The PDK used here is IHP SG13G2 with a modified .lib file: the timing, capacitance and power values were changed, while the .lef, .gds and wire RC files are unchanged. All results below are for the modified .lib, and differ from what the original PDK gives.

### config.mk
export PLATFORM = ihp-sg13g2
export DESIGN_NAME = placar_acumulador
export DESIGN_NICKNAME = d
export VERILOG_FILES = /design/src/rtl/placar_pkg.sv /design/src/rtl/sincroniza_botao.sv /design/src/rtl/placar_acumulador.sv
export SDC_FILE = /design/constraint.sdc
export NUM_CORES = 1
export LEC_CHECK = 0
export BUFFER_PORTS_ARGS = -buffer_cell sg13g2_buf_2
export CAP_MARGIN = 20
export CORE_MARGIN = 20
export CORE_UTILIZATION = 38
export CTS_BUF_LIST = sg13g2_buf_4 sg13g2_buf_8 sg13g2_buf_16
export DETAILED_ROUTE_END_ITERATION = 8
export GPL_ROUTABILITY_DRIVEN = 0
export LIB_FILES = /design/modified/sg13g2_stdcell_typ_1p20V_25C.lib
export MAX_ROUTING_LAYER = Metal4
export PLACE_DENSITY = 0.67
export RECOVER_POWER = 50
export SLEW_MARGIN = 0
export SYNTH_ARGS = -nofsm -noshare
export SYNTH_HDL_FRONTEND = slang
export SYNTH_HIERARCHICAL = 1
export SYNTH_SLANG_ARGS = --single-unit
### constraint.sdc
create_clock -name clk -period 2.5 [get_ports clk]
set_input_delay 0.5 -clock clk [delete_from_list [all_inputs] [get_ports clk]]
set_output_delay 0.5 -clock clk [all_outputs]
set_load 0.05 [all_outputs]
### src/rtl/placar_pkg.sv
// Shared types and constants for the scoreboard score keeper.
package placar_pkg;

  localparam int SCORE_W       = 7;
  localparam int MAX_SCORE_DEF = 99;

  typedef enum logic [1:0] {
    IDLE = 2'd0,
    ADD  = 2'd1,
    HOLD = 2'd2
  } state_t;

  localparam logic [1:0] PTS_1 = 2'b01;
  localparam logic [1:0] PTS_2 = 2'b10;
  localparam logic [1:0] PTS_3 = 2'b11;

  // Largest pressed value wins when several point buttons are down together.
  function automatic logic [1:0] pts_sel(input logic p1, input logic p2, input logic p3);
    if (p3)      return PTS_3;
    else if (p2) return PTS_2;
    else if (p1) return PTS_1;
    else         return 2'b00;
  endfunction

endpackage

### src/rtl/sincroniza_botao.sv
// STAGES-deep flop chain bringing one asynchronous button level into clk.
module sincroniza_botao #(
  parameter int STAGES = 2
) (
  input  logic clk,
  input  logic rst,
  input  logic din,
  output logic dout
);

  logic [STAGES-1:0] sr;

  // Shift the raw level through the chain; the last flop is the clean level.
  always_ff @(posedge clk or posedge rst) begin
    if (rst) sr <= '0;
    else     sr <= {sr[STAGES-2:0], din};
  end

  assign dout = sr[STAGES-1];

endmodule

### src/rtl/placar_acumulador.sv
// Score keeper: turns point presses into adder operands and captures the
// clipped sum into per-team score registers.
// Optional undo of the last update is built when PLACAR_UNDO_EN is defined.
module placar_acumulador
  import placar_pkg::*;
#(
  parameter int MAX_SCORE   = MAX_SCORE_DEF,
  parameter int SYNC_STAGES = 2
) (
  input  logic               clk,
  input  logic               rst,
  input  logic               btn_p1,
  input  logic               btn_p2,
  input  logic               btn_p3,
`ifdef PLACAR_UNDO_EN
  input  logic               btn_undo,
`endif
  input  logic               team_sel,
  input  logic               clr_placar,
  output logic [SCORE_W-1:0] add_a,
  output logic [1:0]         add_b,
  input  logic [SCORE_W-1:0] add_s,
  input  logic               add_cout,
  output logic [SCORE_W-1:0] score_home,
  output logic [SCORE_W-1:0] score_away,
  output logic               busy,
  output logic               sat
);

`ifdef PLACAR_UNDO_EN
  localparam int NB = 4;
`else
  localparam int NB = 3;
`endif

  localparam logic [SCORE_W-1:0] MAX_V = SCORE_W'(MAX_SCORE);

  logic [NB-1:0] btn_raw, btn_s;
  logic          p1, p2, p3, any_pt, hold_any;

  state_t             state_q, state_d;
  logic [1:0]         pts_q;
  logic               tsel_q;
  logic [SCORE_W-1:0] sel_score, res;
  logic               clip;

`ifdef PLACAR_UNDO_EN
  logic               p_undo;
  logic               undo_vld, undo_team;
  logic [SCORE_W-1:0] undo_prev;
  assign btn_raw  = {btn_undo, btn_p3, btn_p2, btn_p1};
  assign p_undo   = btn_s[3];
  assign hold_any = any_pt | p_undo;
`else
  assign btn_raw  = {btn_p3, btn_p2, btn_p1};
  assign hold_any = any_pt;
`endif

  sincroniza_botao #(.STAGES(SYNC_STAGES)) u_sync [NB-1:0] (
    .clk  (clk),
    .rst  (rst),
    .din  (btn_raw),
    .dout (btn_s)
  );

  assign p1     = btn_s[0];
  assign p2     = btn_s[1];
  assign p3     = btn_s[2];
  assign any_pt = p1 | p2 | p3;

  assign sel_score = tsel_q ? score_away : score_home;
  assign clip      = add_cout | (add_s > MAX_V);
  assign res       = clip ? MAX_V : add_s;

  assign add_a = (state_q == ADD) ? sel_score : '0;
  assign add_b = (state_q == ADD) ? pts_q     : 2'b00;
  assign busy  = (state_q != IDLE);

  // State register.
  always_ff @(posedge clk or posedge rst) begin
    if (rst) state_q <= IDLE;
    else     state_q <= state_d;
  end

  // Next state; clear overrides everything and parks in HOLD until release.
  always_comb begin
    state_d = state_q;
    case (state_q)
      IDLE: begin
        if (any_pt) state_d = ADD;
`ifdef PLACAR_UNDO_EN
        else if (p_undo) state_d = HOLD;
`endif
      end
      ADD:     state_d = HOLD;
      HOLD:    if (!hold_any) state_d = IDLE;
      default: state_d = IDLE;
    endcase
    if (clr_placar) state_d = HOLD;
  end

  // Press capture, score update with clipping, saturation pulse and undo record.
  always_ff @(posedge clk or posedge rst) begin
    if (rst) begin
      pts_q      <= 2'b00;
      tsel_q     <= 1'b0;
      score_home <= '0;
      score_away <= '0;
      sat        <= 1'b0;
`ifdef PLACAR_UNDO_EN
      undo_vld   <= 1'b0;
      undo_team  <= 1'b0;
      undo_prev  <= '0;
`endif
    end else begin
      sat <= 1'b0;
      if (clr_placar) begin
        score_home <= '0;
        score_away <= '0;
`ifdef PLACAR_UNDO_EN
        undo_vld   <= 1'b0;
`endif
      end else begin
        case (state_q)
          IDLE: begin
            if (any_pt) begin
              pts_q  <= pts_sel(p1, p2, p3);
              tsel_q <= team_sel;
            end
`ifdef PLACAR_UNDO_EN
            else if (p_undo && undo_vld) begin
              if (undo_team) score_away <= undo_prev;
              else           score_home <= undo_prev;
              undo_vld <= 1'b0;
            end
`endif
          end
          ADD: begin
            if (tsel_q) score_away <= res;
            else        score_home <= res;
            sat <= clip;
`ifdef PLACAR_UNDO_EN
            undo_vld  <= 1'b1;
            undo_team <= tsel_q;
            undo_prev <= sel_score;
`endif
          end
          default: ;
        endcase
      end
    end
  end

endmodule
### ihp-sg13g2_excerpts/config.mk
# Excerpt of ihp-sg13g2/config.mk
# The design's config.mk overrides what is set with ?=.
export DONT_USE_CELLS += \
sg13g2_lgcp_1 \
sg13g2_sighold \
sg13g2_slgcp_1 \
sg13g2_dfrbp_2
export IO_PLACER_V ?= Metal2
export IO_PLACER_H ?= Metal3
export MIN_ROUTING_LAYER    ?= Metal2
export MAX_ROUTING_LAYER    ?= Metal5
### ihp-sg13g2_excerpts/tech.lef
# Excerpt of ihp-sg13g2/lef/sg13g2_tech.lef
LAYER Metal2
  TYPE ROUTING ;
  DIRECTION VERTICAL ;
  PITCH 0.48 ;
  WIDTH 0.20 ;
END Metal2
LAYER Metal3
  TYPE ROUTING ;
  DIRECTION HORIZONTAL ;
  PITCH 0.42 ;
  WIDTH 0.20 ;
END Metal3
LAYER Metal4
  TYPE ROUTING ;
  DIRECTION VERTICAL ;
  PITCH 0.48 ;
  WIDTH 0.20 ;
END Metal4
LAYER Metal5
  TYPE ROUTING ;
  DIRECTION HORIZONTAL ;
  PITCH 0.42 ;
  WIDTH 0.20 ;
END Metal5
# Excerpt of ihp-sg13g2/lef/sg13g2_stdcell.lef
SITE CoreSite
  CLASS CORE ;
  SIZE 0.48 BY 3.78 ;
END CoreSite
### ihp-sg13g2_excerpts/setRC.tcl
# Excerpt of ihp-sg13g2/setRC.tcl
# Resistance in kohm and capacitance in pF, per um of wire. Final timing uses extracted values instead.
set_layer_rc -layer Metal2 -resistance 2.53519E-03 -capacitance 1.69121E-04
set_layer_rc -layer Metal3 -resistance 1.54329E-03 -capacitance 1.82832E-04
set_layer_rc -layer Metal4 -resistance 6.31424E-04 -capacitance 1.66454E-04
set_layer_rc -layer Metal5 -resistance 6.84051E-04 -capacitance 8.57431E-05
set_wire_rc -signal -resistance 2.07259E-03 -capacitance 1.73072E-04
set_wire_rc -clock -resistance 2.48603E-03 -capacitance 1.44812E-04
### ihp-sg13g2_excerpts/modified/cells.lib
/* modified .lib (not the original values) */
/* Excerpt of the modified library that the flow read. Cells: for some kinds of gate, the type with
   the most instances after synthesis (run 1). Some cells of the worst setup path after synthesis
   (run 1) are included. Delay tables are given for some arcs of that path, cut to the rows and
   columns near its slews and loads. The other tables are samples, cut to their first index points.
   Other cells, attributes and tables are omitted. */
/* /design/modified/sg13g2_stdcell_typ_1p20V_25C.lib (modified) */
library (sg13g2_stdcell_typ_1p20V_25C) {
  delay_model : table_lookup;
  capacitive_load_unit (1,pf);
  leakage_power_unit : "1pW";
  time_unit : "1ns";
  voltage_unit : "1V";
  input_threshold_pct_fall : 50;
  input_threshold_pct_rise : 50;
  nom_voltage : 1.2;
  output_threshold_pct_fall : 50;
  output_threshold_pct_rise : 50;
  slew_lower_threshold_pct_fall : 20;
  slew_lower_threshold_pct_rise : 20;
  slew_upper_threshold_pct_fall : 80;
  slew_upper_threshold_pct_rise : 80;
  power_lut_template (POWER_7x7ds1) {
    variable_1 : input_transition_time;
    variable_2 : total_output_net_capacitance;
  }
  lu_table_template (TIMING_DELAY_7x7ds1) {
    variable_1 : input_net_transition;
    variable_2 : total_output_net_capacitance;
  }
  power_lut_template (passive_POWER_7x1ds1) {
    variable_1 : input_transition_time;
  }
  cell (sg13g2_a21oi_1) {
    area : 9.072;
    cell_leakage_power : 109.898;
    pin (Y) {
      direction : "output";
      function : "!((A1*A2)+B1)";
      timing () {
        related_pin : "A1";
        timing_sense : negative_unate;
        timing_type : combinational;
        cell_rise (TIMING_DELAY_7x7ds1) {
          index_1 ("0.0186, 0.0966, 0.174");
          index_2 ("0.001, 0.0234, 0.039");
          values ( \
            "0.041281, 0.157259, 0.236488", \
            "0.0639301, 0.185823, 0.265425", \
            "0.0763282, 0.209838, 0.290453" \
          );
        }
      }
      internal_power () {
        related_pin : "B1";
        rise_power (POWER_7x7ds1) {
          index_1 ("0.0186, 0.0966");
          index_2 ("0.001, 0.0234");
          values ( \
            "0.00163154, 0.00195706", \
            "0.00158829, 0.00177601" \
          );
        }
      }
    }
    pin (A1) {
      direction : "input";
      capacitance : 0.0029235;
    }
    pin (A2) {
      direction : "input";
      capacitance : 0.00295801;
    }
    pin (B1) {
      direction : "input";
      capacitance : 0.00279194;
    }
  }
  cell (sg13g2_and2_1) {
    area : 9.072;
    cell_leakage_power : 173.389;
    pin (X) {
      direction : "output";
      function : "(A*B)";
      timing () {
        related_pin : "A";
        timing_sense : positive_unate;
        timing_type : combinational;
        cell_rise (TIMING_DELAY_7x7ds1) {
          index_1 ("0.0186, 0.0966");
          index_2 ("0.001, 0.0234");
          values ( \
            "0.0808829, 0.1648", \
            "0.120154, 0.205259" \
          );
        }
      }
    }
    pin (A) {
      direction : "input";
      capacitance : 0.00211032;
    }
    pin (B) {
      direction : "input";
      capacitance : 0.00210498;
    }
  }
  cell (sg13g2_buf_1) {
    area : 7.2576;
    cell_leakage_power : 103.698;
    pin (X) {
      direction : "output";
      function : "A";
    }
    pin (A) {
      direction : "input";
      capacitance : 0.0024671;
    }
  }
  cell (sg13g2_buf_2) {
    area : 9.072;
    pin (X) {
      direction : "output";
      function : "A";
      timing () {
        related_pin : "A";
        timing_sense : positive_unate;
        timing_type : combinational;
        cell_fall (TIMING_DELAY_7x7ds1) {
          index_1 ("0.0186, 0.0966");
          index_2 ("0.001, 0.0468, 0.078");
          values ( \
            "0.0494486, 0.0992801, 0.127742", \
            "0.0788362, 0.129721, 0.158251" \
          );
        }
      }
    }
    pin (A) {
      direction : "input";
      capacitance : 0.00285499;
    }
  }
  cell (sg13g2_dfrbpq_1) {
    area : 48.9888;
    cell_leakage_power : 536.042;
    pin (Q) {
      direction : "output";
      function : "IQ";
      timing () {
        related_pin : "CLK";
        timing_sense : non_unate;
        timing_type : rising_edge;
        cell_fall (TIMING_DELAY_7x7ds1) {
          index_1 ("0.0186, 0.0966");
          index_2 ("0.001, 0.0234, 0.039");
          values ( \
            "0.180513, 0.244668, 0.285165", \
            "0.224516, 0.288818, 0.329476" \
          );
        }
      }
    }
    pin (CLK) {
      direction : "input";
      capacitance : 0.00274198;
      internal_power () {
        rise_power (passive_POWER_7x1ds1) {
          index_1 ("0.0186, 0.0966, 0.174");
          values ( \
            "0.0104945, 0.0101275, 0.0101526" \
          );
        }
      }
    }
    pin (D) {
      direction : "input";
      capacitance : 0.00140542;
    }
    pin (RESET_B) {
      direction : "input";
      capacitance : 0.00503579;
    }
    ff (IQ,IQN) {
      clear : "RESET_B'";
      clocked_on : "CLK";
      next_state : "D";
    }
  }
  cell (sg13g2_inv_1) {
    area : 5.4432;
    cell_leakage_power : 64.2633;
    pin (Y) {
      direction : "output";
      function : "!(A)";
      timing () {
        related_pin : "A";
        timing_sense : negative_unate;
        timing_type : combinational;
        cell_rise (TIMING_DELAY_7x7ds1) {
          index_1 ("0.0186, 0.0966, 0.174");
          index_2 ("0.001, 0.0234");
          values ( \
            "0.0277623, 0.114611", \
            "0.0537751, 0.171962", \
            "0.0667701, 0.217391" \
          );
        }
      }
    }
    pin (A) {
      direction : "input";
      capacitance : 0.00272408;
    }
  }
  cell (sg13g2_mux2_1) {
    area : 18.144;
    cell_leakage_power : 298.07;
    pin (X) {
      direction : "output";
      function : "(!S*A0)+(S*A1)";
      timing () {
        related_pin : "A0";
        timing_sense : positive_unate;
        timing_type : combinational;
        cell_rise (TIMING_DELAY_7x7ds1) {
          index_1 ("0.0186, 0.0966");
          index_2 ("0.001, 0.0234");
          values ( \
            "0.0785401, 0.148746", \
            "0.113845, 0.184382" \
          );
        }
      }
    }
    pin (A0) {
      direction : "input";
      capacitance : 0.00300299;
    }
    pin (A1) {
      direction : "input";
      capacitance : 0.00311538;
    }
    pin (S) {
      direction : "input";
      capacitance : 0.00545433;
    }
  }
  cell (sg13g2_nand3_1) {
    area : 9.072;
    cell_leakage_power : 155.189;
    pin (Y) {
      direction : "output";
      function : "!(A*B*C)";
    }
    pin (A) {
      direction : "input";
      capacitance : 0.00290857;
    }
    pin (B) {
      direction : "input";
      capacitance : 0.00303958;
    }
    pin (C) {
      direction : "input";
      capacitance : 0.00300896;
    }
  }
  cell (sg13g2_nand3b_1) {
    area : 12.7008;
    pin (Y) {
      direction : "output";
      function : "!(!A_N*B*C)";
      timing () {
        related_pin : "A_N";
        timing_sense : positive_unate;
        timing_type : combinational;
        cell_fall (TIMING_DELAY_7x7ds1) {
          index_1 ("0.0186, 0.0966");
          index_2 ("0.001, 0.0234");
          values ( \
            "0.105846, 0.297539", \
            "0.149716, 0.341435" \
          );
        }
      }
    }
    pin (A_N) {
      direction : "input";
      capacitance : 0.00224479;
    }
    pin (B) {
      direction : "input";
      capacitance : 0.00300282;
    }
    pin (C) {
      direction : "input";
      capacitance : 0.00301974;
    }
  }
  cell (sg13g2_nor3_1) {
    area : 9.072;
    cell_leakage_power : 104.593;
    pin (Y) {
      direction : "output";
      function : "!(A+B+C)";
      timing () {
        related_pin : "A";
        timing_sense : negative_unate;
        timing_type : combinational;
        cell_rise (TIMING_DELAY_7x7ds1) {
          index_1 ("0.0186, 0.0966");
          index_2 ("0.001, 0.0234");
          values ( \
            "0.0829079, 0.29765", \
            "0.110527, 0.327223" \
          );
        }
      }
    }
    pin (A) {
      direction : "input";
      capacitance : 0.00346263;
    }
    pin (B) {
      direction : "input";
      capacitance : 0.0034756;
    }
    pin (C) {
      direction : "input";
      capacitance : 0.00333357;
    }
  }
  cell (sg13g2_o21ai_1) {
    area : 9.072;
    cell_leakage_power : 130.439;
    pin (Y) {
      direction : "output";
      function : "!((A1+A2)*B1)";
      timing () {
        related_pin : "A2";
        timing_sense : negative_unate;
        timing_type : combinational;
        cell_rise (TIMING_DELAY_7x7ds1) {
          index_1 ("0.0186, 0.0966");
          index_2 ("0.039, 0.0648");
          values ( \
            "0.258989, 0.400886", \
            "0.287773, 0.429765" \
          );
        }
      }
      internal_power () {
        related_pin : "B1";
        rise_power (POWER_7x7ds1) {
          index_1 ("0.0186, 0.0966");
          index_2 ("0.001, 0.0234, 0.039");
          values ( \
            "0.0012946, 0.00168719, 0.00168136", \
            "0.00117737, 0.00150676, 0.00153655" \
          );
        }
      }
    }
    pin (A1) {
      direction : "input";
      capacitance : 0.00360756;
    }
    pin (A2) {
      direction : "input";
      capacitance : 0.00357444;
    }
    pin (B1) {
      direction : "input";
      capacitance : 0.0034343;
    }
  }
  cell (sg13g2_or2_1) {
    area : 9.072;
    cell_leakage_power : 205.662;
    pin (X) {
      direction : "output";
      function : "(A+B)";
      timing () {
        related_pin : "A";
        timing_sense : positive_unate;
        timing_type : combinational;
        cell_rise (TIMING_DELAY_7x7ds1) {
          index_1 ("0.0186, 0.0966, 0.174");
          index_2 ("0.001, 0.0234, 0.039");
          values ( \
            "0.0467844, 0.101543, 0.137592", \
            "0.0776302, 0.132823, 0.168917", \
            "0.0975225, 0.153437, 0.189496" \
          );
        }
      }
    }
    pin (A) {
      direction : "input";
      capacitance : 0.00222187;
    }
    pin (B) {
      direction : "input";
      capacitance : 0.00206741;
    }
  }
}
(results with the modified .lib)
# --- Use of the excerpt's cells after synthesis (run 1) ---
synth_cell_usage:
  columns: ["cell", "n", "area_um2"]
  rows:
  - ["dfrbpq_1", 26, 1273.7]
  - ["o21ai_1", 13, 117.9]
  - ["inv_1", 13, 70.8]
  - ["a21oi_1", 10, 90.7]
  - ["nor3_1", 10, 90.7]
  - ["nand3_1", 7, 63.5]
  - ["buf_1", 5, 36.3]
  - ["and2_1", 2, 18.1]
  - ["buf_2", 2, 18.1]
  - ["or2_1", 2, 18.1]
  - ["mux2_1", 1, 18.1]
  - ["nand3b_1", 1, 12.7]
  - ["types not in the excerpt (13)", 35, 393.7]
  - ["all cells", 127, 2222.6]

# --- Slew, load and delay along the worst setup path after synthesis (run 1) ---
# Ideal clock, no wire load.
synth_launch:
  path_type: "reg2out"
  launch_clk_at_ns: 0.0000
synth_path_arcs:
  columns: ["cell", "arc", "edges", "input_slew_ns", "fanout", "output_load_pF", "arc_delay_ns", "out_arrival_ns"]
  rows:
  - ["dfrbpq_1", "CLK->Q", "rise->fall", 0.0000, 6, 0.0227, 0.2320, 0.2320]
  - ["nand3b_1", "A_N->Y", "fall->fall", 0.0896, 1, 0.0028, 0.1612, 0.3933]
  - ["buf_2", "A->X", "fall->fall", 0.0838, 9, 0.0257, 0.1014, 0.4946]
  - ["buf_2", "A->X", "fall->fall", 0.0428, 10, 0.0322, 0.0928, 0.5874]
  - ["o21ai_1", "A2->Y", "fall->rise", 0.0497, 1, 0.0500, 0.3310, 0.9184]
synth_capture:
  arrival_time_ns: 0.9184
  t_required_ns: 2.0000
  path_slack_ns: 1.0816

(results with the modified .lib)
==> results of run 1 <==
-- power by group through the flow --
stage | sequential, mW | combinational (mW) | clock, mW
3_3_place_gp | 0.569 | 0.0714 | 0
2_1_floorplan | 0.569 | 0.0485 | 0
3_5_place_dp | 0.570 | 0.0742 | 0
6_report | 0.565 | 0.0704 | 0.148
4_1_cts | 0.565 | 0.0741 | 0.155
5_1_grt | 0.566 | 0.0788 | 0.171
-- path summary, 6_finish.rpt --
| check | from | end | slack (ns) | depth (start not counted) |
|---|---|---|---|---|
| worst max-delay path | tsel_q | add_a[1] | 0.59 | 5 |
| worst min-delay path | u_sync[0]/sr[0] | u_sync[0]/sr[1] | 0.23 | 0 |
| worst max register to register | tsel_q | score_away[0] | 1.12 | 4 |
| worst min register to register | u_sync[0]/sr[0] | u_sync[0]/sr[1] | 0.23 | 0 |
| max in group asynchronous | rst | score_away[0] | 1.51 | 3 |
| min in group asynchronous | rst | u_sync[2]/sr[0] | 0.62 | 2 |
-- kinds of logic after synthesis --
kind of cell / after synthesis
AO/OA/AOI/OAI: 28
flip-flops: 26
buffers and inverters: 25
multiplexers: 1
AND/OR/NAND/NOR: 47
-- sequential cells by signal, summed over array words and instances, names as in the netlist --
register,cells
state_q,2
u_sync/sr,6
sat,1
pts_q,2
score_away,7
score_home,7
tsel_q,1
-- final cells by class --
| class | instances | area [um^2] |
|---|---|---|
| fillers | 340 | 2899 |
| flip-flops and latches | 26 | 1274 |
| multi-input cells | 76 | 733.0 |
| repair buffers | 50 | 404.6 |
| inverters | 16 | 87.09 |
| clock buffers | 5 | 72.58 |
| clock inverters | 2 | 10.89 |
-- layer usage --
layer / vias up / global-route usage, % / part of all wire [%]
Metal2: 487 / 11.83 / 53
Metal4: 0 / 0 / 1.9
Metal5: - / - / 0
Metal3: 18 / 7.581 / 45
Metal1: 556 / - / -
-- worst max-delay path: cells and delay by family, from the launching register on --
kind	cells	cell delay, ns
buffers and inverters	3	0.42
AO/OA/AOI/OAI	1	0.09
AND/OR/NAND/NOR	1	0.46
flip-flops	1	0.29
-- cell usage in the layout, fill, tap and decap left out --
master    instances
a21oi_1          10
a221oi_1          4
a22oi_1           1
and2_1            2
buf_1            27
buf_2            23
buf_4             5
dfrbpq_1         26
inv_1            18
mux2_1            1
nand2_1           3
nand2_2           1
nand2b_1          3
nand3_1           7
nand3b_1          1
nand4_1           6
nor2_1            5
nor2b_1           2
nor2b_2           1
nor3_1           11
nor4_1            3
o21ai_1          13
or2_1             2
==> impl_metrics.tcl, run 1 <==
set metrics [dict create \
    synth_xor_area_share_pct 0 \
    worstPathRequired_ns 2.00 \
    syn_area_per_cell_um2 17.50 \
    postSynthCellCount 127 \
    synth_most_common_cell "dfrbpq_1" \
    clock_path_buffers 2 \
    cp.arrival_ns 1.41 \
    setup_viol 0 \
    grt.total_usage_pct 6.584 \
    first_pass_iters 4 \
    clkPwrFrac_pct 18.9 \
    synth-seq-cells 26 \
    grt_pass1_vias 1109 \
    synthSimpleGateAreaFrac_pct 20.16 \
    status "finished clean" \
    initial_core_util_pct 40.55 \
    drtAntennaViolNets 0 \
    drv_fanout 0 \
    gr-total-overflow 0 \
    rsz0062_at_grt "false" \
    fin_skew_ns 0.001561 \
    num_vias 1061 \
    slowest_stage "nand3b_1" \
    synth_top_cell_by_area "dfrbpq_1" \
    cts_tree "built" \
    cp_max_fo 7 \
    n_tap_cell 0 \
    synthFlopType "dfrbpq_1" \
    die_h_um 116.5 \
    antenna_cells 0 \
    syn_nets 142 \
    drt-metal2-wl_um 2393 \
    setup_tns_ns 0 \
    grt_max_degree 9 \
    cts_hold_buffers 0 \
    switching_power_mw 0.1434 \
    dp_cells 168 \
    synth_area_um2 2223 \
    p_sw_share_pct 18.31 \
    cts_sinks 26 \
    p_per_area_nw_per_um2 303.2 \
    drt_iter0_markers 60 \
    cp-end-kind "output pin" \
    area_growth_pct 16.16 \
    power.total_mw 0.7829 \
    synth_compound_area_share_pct 12.49 \
    combPwrFrac_pct 9.0 \
    preCtsSetupSlack_ns 0.7846 \
    power.internal_mw 0.6394 \
    slew_violations 0 \
    vdd_drop_max_uv 2369 \
    antenna_found_initial 0 \
    hold_viol 0 \
    yosys_warnings 6 \
    die_x_um 116.5 \
    crit_top_cell "buf_1" \
    finalInstanceArea_um2 2582 \
    synth_common_cells "dfrbpq_1, inv_1, o21ai_1" \
    hold_path.class "reg -> reg" \
    final_util_pct 47.10 \
    core-area_um2 5481 \
    postCtsSetupBuffers 0 \
    min_period_ns 1.911 \
    clock_latency_ns 0.15 \
    dieArea_um2 13570 \
    path_class "reg -> out" \
    synth_mux_area_share_pct 0.8163 \
    worstPathCellList "nand3b_1, buf_1, buf_1, o21ai_1, buf_2" \
    clockRootBuffer "buf_4" \
    placed_area_um2 2555 \
    worst_slack_ns 0.5890 \
    fmax_mhz 523.3 \
    slew_headroom_pct 81.50 \
    cts-buffers-inserted 5 \
    num_rows 19 \
    clk_pin_slew_ns 0.04 \
    drive_above_1_share_pct 17.14 \
    p_leak_nw 211.4 \
    netlist.area_leader.share_pct 57.31 \
    grt_pass1_wl_um 7048 \
    synthTopCellsByArea "dfrbpq_1, o21ai_1, a21oi_1" \
    wl_um 4482 \
    maxCapViolCount 0 \
    cts_resized 0 \
    period_share_pct 76.44 \
    worst_hold_slack_ns 0.2308 \
    pwr-share-seq_pct 72.1 \
    ys_seq_area_share_pct 57.31 \
    nets 190 \
    drc 0 \
    cp-start-kind "flip-flop" \
    synth_comb_area_leader "simple AND/OR/NAND/NOR gates" \
    metal4_length_um 86 \
    ios 40 \
    vias_per_cell 6.063 \
    slowest_delay_ns 0.46 \
    io_buffers 39 \
    yosysUniqueCellTypes 25 \
    wl_per_cell_um 25.61 \
    tightest_slew_ns 0.4639 \
    htreeDepth 2 \
    dp_hpwl_um 3652 \
    layout.cells.non_filler 175 \
    wl_metal3_um 2002 \
]
Note: power is estimated with default switching activity, not from simulation.
==> run 2: changes to the inputs <==
- PLACE_DENSITY: 0.67 -> 0.7
- clock period: 2.5 -> 1.7 ns (I/O delays scaled with it)
(results with the modified .lib)
==> run 2 against run 1 <==
Clock power grew 47%. Largest power group unchanged. Count of clock-buffer cells in the layout is the same. Final area grew 1.3%. Largest cell class unchanged. Utilization grew 0.63 points. Cell count grew 1.7%. Global-route usage shrank 0.32 points. Sequential share of layout area shrank 0.65 points. Worst hold slack is essentially flat. Sequential power grew 47%. First-iteration DRC count shrank 28%. Setup slack lost 0.39 ns. Clock skew grew 0.00082 ns.
==> impl_metrics.tcl, run 2 (synthesis results as in run 1) <==
set metrics [dict create \
    status "finished clean" \
    vias_per_cell 5.803 \
    drc 0 \
    cp_max_fo 8 \
    metal4_length_um 82 \
    reg2reg_depth 5 \
    rr_startpoint "state_q[0]" \
    wl_um 4280 \
    htreeDepth 2 \
    clock_latency_ns 0.15 \
    core-area_um2 5481 \
    drt-metal2-wl_um 2156 \
    area_growth_pct 17.71 \
    hold_path.startpoint "u_sync[2]/sr[0]" \
    clk_pin_slew_ns 0.04 \
    clockRootBuffer "buf_4" \
    cp-end-kind "output pin" \
    ios 40 \
    grt_pass1_vias 1077 \
    num_vias 1033 \
    fin_skew_ns 0.002384 \
    finalInstanceArea_um2 2616 \
    cts-buffers-inserted 5 \
    rsz0062_at_grt "false" \
    cts_hold_buffers 0 \
    hold_viol 0 \
    setup_viol 0 \
    num_rows 19 \
    period_share_pct 88.30 \
    antenna_found_initial 0 \
    slew_violations 0 \
    rrSetupSlack_ns 0.52 \
    maxCapViolCount 0 \
    grt_pass1_wl_um 6775 \
    whs_path_depth 0 \
    clock_path_buffers 2 \
    die_h_um 116.5 \
    io_buffers 39 \
    min_period_ns 1.501 \
    cts_tree "built" \
    drive_above_1_share_pct 20.79 \
    final_util_pct 47.73 \
    die_x_um 116.5 \
    cp-start-kind "flip-flop" \
    reg_top3 "score_away x7, score_home x7, u_sync/sr x6" \
    dieArea_um2 13570 \
    final_common_cell "buf_2" \
    path_class "reg -> out" \
    cp.arrival_ns 1.16 \
    wl_per_cell_um 24.04 \
    postCtsSetupBuffers 0 \
    placed_area_um2 2576 \
    grt_max_degree 9 \
    antenna_cells 0 \
    first_pass_iters 4 \
    grt.total_usage_pct 6.262 \
    min_to "u_sync[2]/sr[1]" \
    initial_core_util_pct 40.55 \
    cts_sinks 26 \
    fmax_mhz 666.2 \
    vdd_drop_max_uv 3736 \
    gr-total-overflow 0 \
    setup_tns_ns 0 \
    dp_hpwl_um 3580 \
    nets 193 \
    fillerInstances 338 \
    drv_fanout 0 \
    layout_common_cells "buf_2, dfrbpq_1, buf_1" \
    slew_headroom_pct 87.11 \
    p_per_area_nw_per_um2 440.1 \
    tightest_slew_ns 0.3231 \
    drtAntennaViolNets 0 \
    wl_metal3_um 2041 \
    worstPathRequired_ns 1.36 \
    hold_path.class "reg -> reg" \
    cts_resized 0 \
    rr_endpoint "score_away[4]" \
    p_leak_nw 209.6 \
    n_tap_cell 0 \
    drt_iter0_markers 43 \
]
[run 2: changes by cell type in the layout (fill, tap and decap cells not counted), sizes merged]
cell | previous run | this run
buf | 55 | 58
[run 2: critical path: stages (launching register included)]
cell	delay (ns)
dfrbpq_1	0.29
inv_1	0.21
buf_1	0.16
nand3_1	0.14
o21ai_1	0.06
buf_2	0.14
[run 2: worst max-delay path by stage]
stage / from / to / slack [ns] / depth (start not counted)
floorplan: state_q[1] / add_a[0] / 0.44 / 4
global placement: tsel_q / add_a[1] / 0.38 / 5
detailed placement: tsel_q / add_a[6] / 0.35 / 5
CTS: tsel_q / add_a[6] / 0.17 / 5
global route: tsel_q / add_a[6] / 0.1 / 5
finish: tsel_q / add_a[6] / 0.20 / 5
[run 2: metrics by stage]
stage	cells	power [mW]	worst slack, ns	hold slack [ns]
final	178	1.151	0.1989	0.2309
after global routing	178	1.192	0.09680	0.2414
after CTS	178	1.162	0.1711	0.2324
after detailed placement	171	0.9467	0.3508	0.2204
after global placement	171	0.9414	0.3770	0.2182
after floorplan	127	0.9077	0.4416	0.2157
[run 2: metal layers]
metal   up-vias  part of all wire [%]  GRT usage (%)
Metal5        -                     0              -
Metal2      453                    50          10.80
Metal4        0                   1.9              0
Metal3       16                    48          7.555
Metal1      564                     -              -
[run 2: where the power goes]
group	switching [mW]	internal, mW
clock network	0.122	0.0955
registers	0.0184	0.815
logic	0.0700	0.0309
total	0.210	0.941
[run 2: final cells by class]
class	count	area (um^2)	share of cell area (%)
clock inverter	2	10.89	0.4161
multi-input combinational	76	733.0	28.02
clock buffer	5	72.58	2.774
sequential	26	1274	48.68
timing repair buffer	53	439.1	16.78
inverter	16	87.09	3.329
